`src/rtl/plyr_move_ctrl.sv`:
```
// Player movement controller: per-frame left/right stepping with clamping, erase of the old
// sprite box, hand-off to the sprite draw engine, and muxing of both pixel streams onto the VGA port.
module plyr_move_ctrl #(
    parameter int unsigned SPR_W     = 21,
    parameter int unsigned SPR_H     = 21,
    parameter int unsigned X_MIN     = 0,
    parameter int unsigned X_MAX     = 139,
    parameter int unsigned STEP      = 2,
    parameter int unsigned FRAME_DIV = 833333,
    parameter int unsigned START_X   = 70,
    parameter int unsigned PLYR_Y    = 96,
    parameter logic [2:0]  BG_COLOR  = 3'b000
) (
    input  logic       clock,
    input  logic       reset,
    input  logic       left,
    input  logic       right,
    input  logic [7:0] draw_x,
    input  logic [6:0] draw_y,
    input  logic [2:0] draw_color,
    input  logic       draw_done,
    output logic       draw_en,
    output logic [7:0] startx,
    output logic [6:0] starty,
    output logic [7:0] vga_x,
    output logic [6:0] vga_y,
    output logic [2:0] vga_color,
    output logic       plot,
    output logic       busy
);

    localparam int unsigned FW = (FRAME_DIV > 1) ? $clog2(FRAME_DIV) : 1;

    typedef enum logic [2:0] {StInit, StWaitTick, StErase, StUpdate, StDraw} state_e;

    state_e        state_q, state_d;
    logic [7:0]    pos_q, pos_d, new_q, new_d;
    logic [7:0]    ex_q, ex_d;
    logic [6:0]    ey_q, ey_d;
    logic [FW-1:0] frame_q;
    logic          tick;
    logic [8:0]    pos9, nx;

    assign tick   = (frame_q == FW'(FRAME_DIV - 1));
    assign startx = pos_q;
    assign starty = 7'(PLYR_Y);

    always_ff @(posedge clock) begin
        if (!reset) begin
            state_q <= StInit;
            pos_q   <= 8'(START_X);
            new_q   <= 8'(START_X);
            ex_q    <= '0;
            ey_q    <= '0;
            frame_q <= '0;
        end else begin
            state_q <= state_d;
            pos_q   <= pos_d;
            new_q   <= new_d;
            ex_q    <= ex_d;
            ey_q    <= ey_d;
            frame_q <= tick ? '0 : frame_q + 1'b1;
        end
    end

    // Clamp arithmetic in 9 bits so pos + STEP cannot wrap past 255.
    always_comb begin
        pos9 = {1'b0, pos_q};
        nx   = pos9;
        if (left && !right) begin
            nx = (pos9 >= 9'(X_MIN + STEP)) ? pos9 - 9'(STEP) : 9'(X_MIN);
        end else if (right && !left) begin
            nx = (pos9 + 9'(STEP) <= 9'(X_MAX)) ? pos9 + 9'(STEP) : 9'(X_MAX);
        end
    end

    always_comb begin
        state_d   = state_q;
        pos_d     = pos_q;
        new_d     = new_q;
        ex_d      = ex_q;
        ey_d      = ey_q;
        draw_en   = 1'b0;
        plot      = 1'b0;
        vga_x     = '0;
        vga_y     = '0;
        vga_color = '0;
        busy      = 1'b1;
        unique case (state_q)
            StInit: state_d = StDraw;
            StWaitTick: begin
                busy = 1'b0;
                if (tick && (nx != pos9)) begin
                    new_d   = nx[7:0];
                    state_d = StErase;
                end
            end
            StErase: begin
                plot      = 1'b1;
                vga_x     = pos_q + ex_q;
                vga_y     = 7'(PLYR_Y) + ey_q;
                vga_color = BG_COLOR;
                if (ex_q == 8'(SPR_W - 1)) begin
                    ex_d = '0;
                    if (ey_q == 7'(SPR_H - 1)) begin
                        ey_d    = '0;
                        state_d = StUpdate;
                    end else begin
                        ey_d = ey_q + 1'b1;
                    end
                end else begin
                    ex_d = ex_q + 1'b1;
                end
            end
            StUpdate: begin
                pos_d   = new_q;
                state_d = StDraw;
            end
            StDraw: begin
                vga_x     = draw_x;
                vga_y     = draw_y;
                vga_color = draw_color;
                // Enable drops in the same cycle draw_done arrives.
                draw_en   = !draw_done;
                plot      = !draw_done;
                if (draw_done) state_d = StWaitTick;
            end
            default: state_d = StInit;
        endcase
    end

endmodule

```
`config.mk`:
```
export PLATFORM = ihp-sg13g2
export DESIGN_NAME = plyr_move_ctrl
export DESIGN_NICKNAME = d
export VERILOG_FILES = /design/src/rtl/plyr_move_ctrl.sv
export SDC_FILE = /design/constraint.sdc
export NUM_CORES = 1
export LEC_CHECK = 0
export BUFFER_PORTS_ARGS = -buffer_cell sg13g2_buf_2
export CAP_MARGIN = 40
export CORE_MARGIN = 20
export CORE_UTILIZATION = 50
export DETAILED_ROUTE_END_ITERATION = 12
export PLACE_DENSITY = 0.8
export SLEW_MARGIN = 20
export SYNTH_ARGS = -nofsm -noshare
export SYNTH_HDL_FRONTEND = slang
export SYNTH_SLANG_ARGS = --single-unit
```
`constraint.sdc`:
```
create_clock -name clock -period 1.69 [get_ports clock]
set_clock_uncertainty 0.2 [all_clocks]
set_input_delay 0.2535 -clock clock [delete_from_list [all_inputs] [get_ports clock]]
set_output_delay 0.2535 -clock clock [all_outputs]
set_load 0.01 [all_outputs]
```
# == Word level (Yosys, flattened, before mapping) ==
# Index checks and enable logic that the tools add are counted.
# word_totals
ff_bits,54
elab_cells,57
input_bits,23
# op_classes
magnitude_cmp,2
eq_ne,12
addsub,7
n_reduce_logical,12
muxes,17
bitwise,1
# op_table
cell,count
$mux 9,4
$add 20x1->20 const B,1
$eq 20x20->1 const B,1
$pmux 8 s2,1
$mux 3,5
$pmux 7 s2,1
$pmux 3 s4,1
$add 8x2->9 const B,1
$le 9x8->1 const B,1
$ne 9x8->1,1
$sub 8x2->9 const B,1
$add 8x1->8 const B,1
$add 8x8->8,1
$eq 8x5->1 const B,1
$ge 8x2->1 const B,1
$mux 8,1
$ne 2x2->1 const B,4
$add 7x1->7 const B,1
$add 7x7->7 const A,1
$eq 7x5->1 const B,1
$mux 7,1
$eq 3x2->1 const B,2
$reduce_and 2->1,2
$reduce_and 4->1,1
other kinds (9),15

# == Longest topological paths before layout ==
# depth
word_depth,9
ltp_mapped,10
depth_no_buf,7

# == Worst setup path before layout ==
# Ideal clock, no wire load.
# synth_timing
path_kind,reg-to-output
startpoint,register pos_q[0] (netlist: startx[0])
endpoint,output port vga_x[7]
required_ns,1.236
slack_ns,-0.080
path_stages_with_launch,9
t_arrival_ns,1.316
path_cell_list,dfrbpq_1 > buf_1 > nand3_1 > a21o_1 > o21ai_1 > a221oi_1 > nor3_1 > or4_1 > nand4_1
# synth_between
elab_chain_len,2
# synth_lines
item,line,source
from (decl),37,"logic [7:0] pos_q, pos_d, new_q, new_d;"
from (signal assigned),51,pos_q <= 8'(START_X);
from (signal assigned),58,pos_q <= pos_d;
$add 8x8->8,100,vga_x = pos_q + ex_q;
$pmux 8 s2,89,unique case (state_q)
to (decl),25,"output logic [7:0] vga_x,"
# No other way between the ends.

# == Final worst setup path ==
# layout_timing
startpoint,register pos_q[1] (netlist: startx[1])
endpoint,output port vga_x[7]
# The elaborated chain is that of the path after synthesis.

==> results.py <==
metrics = {
    "outcome": {
        "status": "complete, but fails checks",
        "violations": "setup timing",
    },
    "worst_setup_path": {
        "crit_chain": "buf_8 > inv_4 > a21o_1 > o21ai_1 > a221oi_1 > nor3_2 > or4_1 > nand4_1 > buf_2",
        "criticalPathCategory": "flop to primary output",
        "cp_top_family": "simple AND/OR/NAND/NOR gates",
        "rrSetupSlack_ps": -150,
        "start_kind": "flop",
        "cpPeakStageDelay_ps": 210,
        "path_max_fanout": 5,
        "path_buf_inv": 3,
        "r2r-start": "startx[1]",
        "slowest_stage": "dfrbpq_2",
        "timing.rr.end": "new_q[0]",
        "crit_path_start": "startx[1]",
        "reg2reg_depth": 9,
        "crit_required_ps": 1240,
        "arrival_ps": 1470,
        "endpoint_kind": "primary output",
    },
    "worst_hold_path": {
        "min_to": "startx[1]",
        "hp-class": "input pin to flop",
        "hp-start": "reset",
        "hold_depth": 2,
    },
    "routing": {
        "metal4_length_um": 907,
        "drt_iter0_drc": 290,
        "finalWirelength_mm": 14.20,
        "ant_nets": 0,
        "dr_wl_metal3_mm": 5.631,
        "routed_via_density": 5.685,
        "num_vias": 3849,
        "drcViolationCount": 0,
        "drt_pre_antenna_iters": 5,
        "wl_per_cell_um": 20.98,
        "wl_metal2_mm": 7.647,
    },
    "placed_design": {
        "place_congestion": 0.5019,
        "place_ws_ps": -94.44,
        "io_buffers": 51,
        "place_hpwl_mm": 11.41,
    },
    "floorplanning": {
        "die_w_um": 156.9,
        "core_um2": 13230,
        "initial_core_util_pct": 51.67,
        "ios": 59,
        "taps": 0,
        "num_rows": 30,
        "die_h_um": 156.9,
        "dieArea_um2": 24620,
    },
    "global_routing": {
        "grt_use_total_pct": 7.608,
        "grt.overflow.total": 0,
        "grt_pass1_wl_mm": 21.80,
        "antenna_found_initial": 0,
        "grt_max_degree": 9,
        "grt_pass1_vias": 3566,
    },
    "timing": {
        "setup_viol": 12,
        "layout_min_cycle_time_ps": 1921,
        "finalHoldViolCount": 0,
        "worstMarginPinSlew_ps": 257.5,
        "fin_crit_sh_pct": 113.7,
        "slew_headroom_pct": 89.73,
        "drv_fanout": 0,
        "slew_violations": 0,
        "fmax_ghz": 0.5205,
        "rsz0062_at_grt": "yes",
        "final.setup.worst_slack_ps": -231.2,
    },
    "power": {
        "leakage_nw": 337.3,
        "powerDensity_nw_per_um2": 279.5,
        "vdd_drop_max_uv": 2439,
    },
    "clocking": {
        "tritoncts": "done",
        "cts_sinks": 54,
        "cts-hold-fix-buffers": 0,
        "cts_made_buffers": 9,
        "h-tree-depth": 3,
        "clk_pin_slew_worst_paths_ps": 50,
        "cts_root_buf": "buf_4",
        "cts_buffer_depth": 2,
        "clkLatencyLatePin_ps": 230,
    },
    "yosys": {
        "yosys_warnings": 1,
        "synth_top_area_share_pct": 38.71,
        "netlist_instances": 493,
        "yosysSeqAreaShare_pct": 38.71,
        "syn_area_um2": 6835,
        "synthDominantAreaCellType": "dfrbpq_1",
        "ys_ff_latch": 54,
        "avgSynthCellArea_um2": 13.86,
        "yosys-top-cells-area": "dfrbpq_1 (39%), nor2_1 (6.4%), xnor2_1 (5.9%), o21ai_1 (5.8%), nand2_1 (4.4%)",
        "ys_types": 36,
    },
    "final_layout": {
        "final_nets": 700,
        "num_antenna_cells": 0,
        "area.growth.synth_to_final_pct": 23.81,
        "drive_gt1_share_pct": 16.84,
        "post-route-util_pct": 63.98,
    },
    "flow_run": {
        "maxCapViolCount": 0,
    },
}
[worst max-delay path by stage]
| stage | to | slack [ps] | cells after the start |
|---|---|---|---|
| 2_1_floorplan | vga_x[7] | 1 | 8 |
| 3_3_place_gp | new_q[0] | -30 | 8 |
| 3_5_place_dp | vga_x[7] | -90 | 9 |
| 4_1_cts | vga_x[7] | -220 | 8 |
| 5_1_grt | vga_x[7] | -340 | 8 |
| 6_report | vga_x[7] | -230 | 9 |
[logic make-up (layout without fill, tap and decap cells)]
group,count (synthesis),after routing,share of synthesized area [%]
simple gates,222,222,28.38
flops,54,54,38.71
other cells,2,61,0.2124
compound gates,92,92,13.24
buf+inv,71,196,7.991
xor+xnor,44,44,9.345
mux,8,8,2.124
[Yosys cell counts]
cell type and n:
buf_8 2, tielo 1, xnor2_1 28, a221oi_1 5, and3_1 4, nand3b_1 2
nor2_2 2, or2_2 1, nor3_2 1, or4_1 3, a21oi_2 1, a21o_1 3
nor4_1 6, dfrbpq_1 54, o21ai_1 44, a21oi_1 26, and2_1 24, nor3_1 11
and4_1 2, nand4_1 13, nand2b_1 15, nor2_1 60, buf_4 4, buf_1 36
inv_1 23, nand2_1 41, nand3_1 19, mux2_1 8, a21o_2 1, nor2b_1 11
a22oi_1 12, nor4_2 1, or2_1 6, tiehi 1, xor2_1 16, buf_2 6
[cell type report]
type                    count  area [µm²]
inverters                  23       130.6
flip-flops and latches     54        2660
repair buffers            162        1383
fillers                   695        4765
tie cells                  61       442.7
multi-input cells         366        3705
clock inverters             2       10.89
clock buffers               9       130.6
[state kept, by name, summed over array words and instances, names as in the netlist]
signal / cells
new_q: 8
frame_q: 20
ex_q: 8
startx: 8
ey_q: 7
state_q: 3
[worst register-to-register path: stages, from the launching register on]
cell      delay [ps]
dfrbpq_2         210
buf_8             80
nor3_2           120
nand3_1          180
o21ai_1          160
o21ai_1           80
or4_1            210
o21ai_1          150
buf_2            160
mux2_1           170
[layout by cell type, fill, tap and decap left out, drive strengths merged, types with 3 or more instances in the layout]
cell type,netlist,final
tiehi,1,56
nand2,41,41
or4,3,3
buf,48,171
a22oi,12,12
xnor2,28,28
nor4,7,7
nor3,12,12
tielo,1,5
a221oi,5,5
nor2,62,62
a21oi,27,27
xor2,16,16
nor2b,11,11
and3,4,4
o21ai,44,44
inv,23,25
mux2,8,8
nand2b,15,15
dfrbpq,54,54
nand3,19,19
or2,7,7
and2,24,24
nand4,13,13
a21o,4,4
[through the flow]
step / area, µm² / hold slack (ps) / power [mW] / setup TNS [ps] / cells
global route: 8462 / 19.14 / 2.444 / -3094 / 677
finish: 8462 / 33.16 / 2.365 / -1799 / 677
floorplan: 7281 / 76.63 / 1.844 / 0 / 552
global placement: 8014 / 89.88 / 1.906 / -189.6 / 649
detailed placement: 8014 / 96.93 / 1.913 / -859.4 / 649
CTS: 8270 / 18.85 / 2.363 / -1445 / 668
[layer usage]
metal | share of wire, % | global-route usage [%]
Metal5 | 0.12 | 0
Metal4 | 6.4 | 0.2264
Metal3 | 40 | 10.74
Metal2 | 54 | 20.70
[report_power, final]
part           internal (mW)  switching, mW
Sequential              1.71        0.00599
Clock                  0.200          0.257
Combinational         0.0813          0.107
[repair_timing]
action,4_1_cts,5_1_grt
pin swaps,21,16
setup buffers,9,10
resized for setup,19,25
setup endpoints to repair,27,42
(Power assumes the default switching activity.)
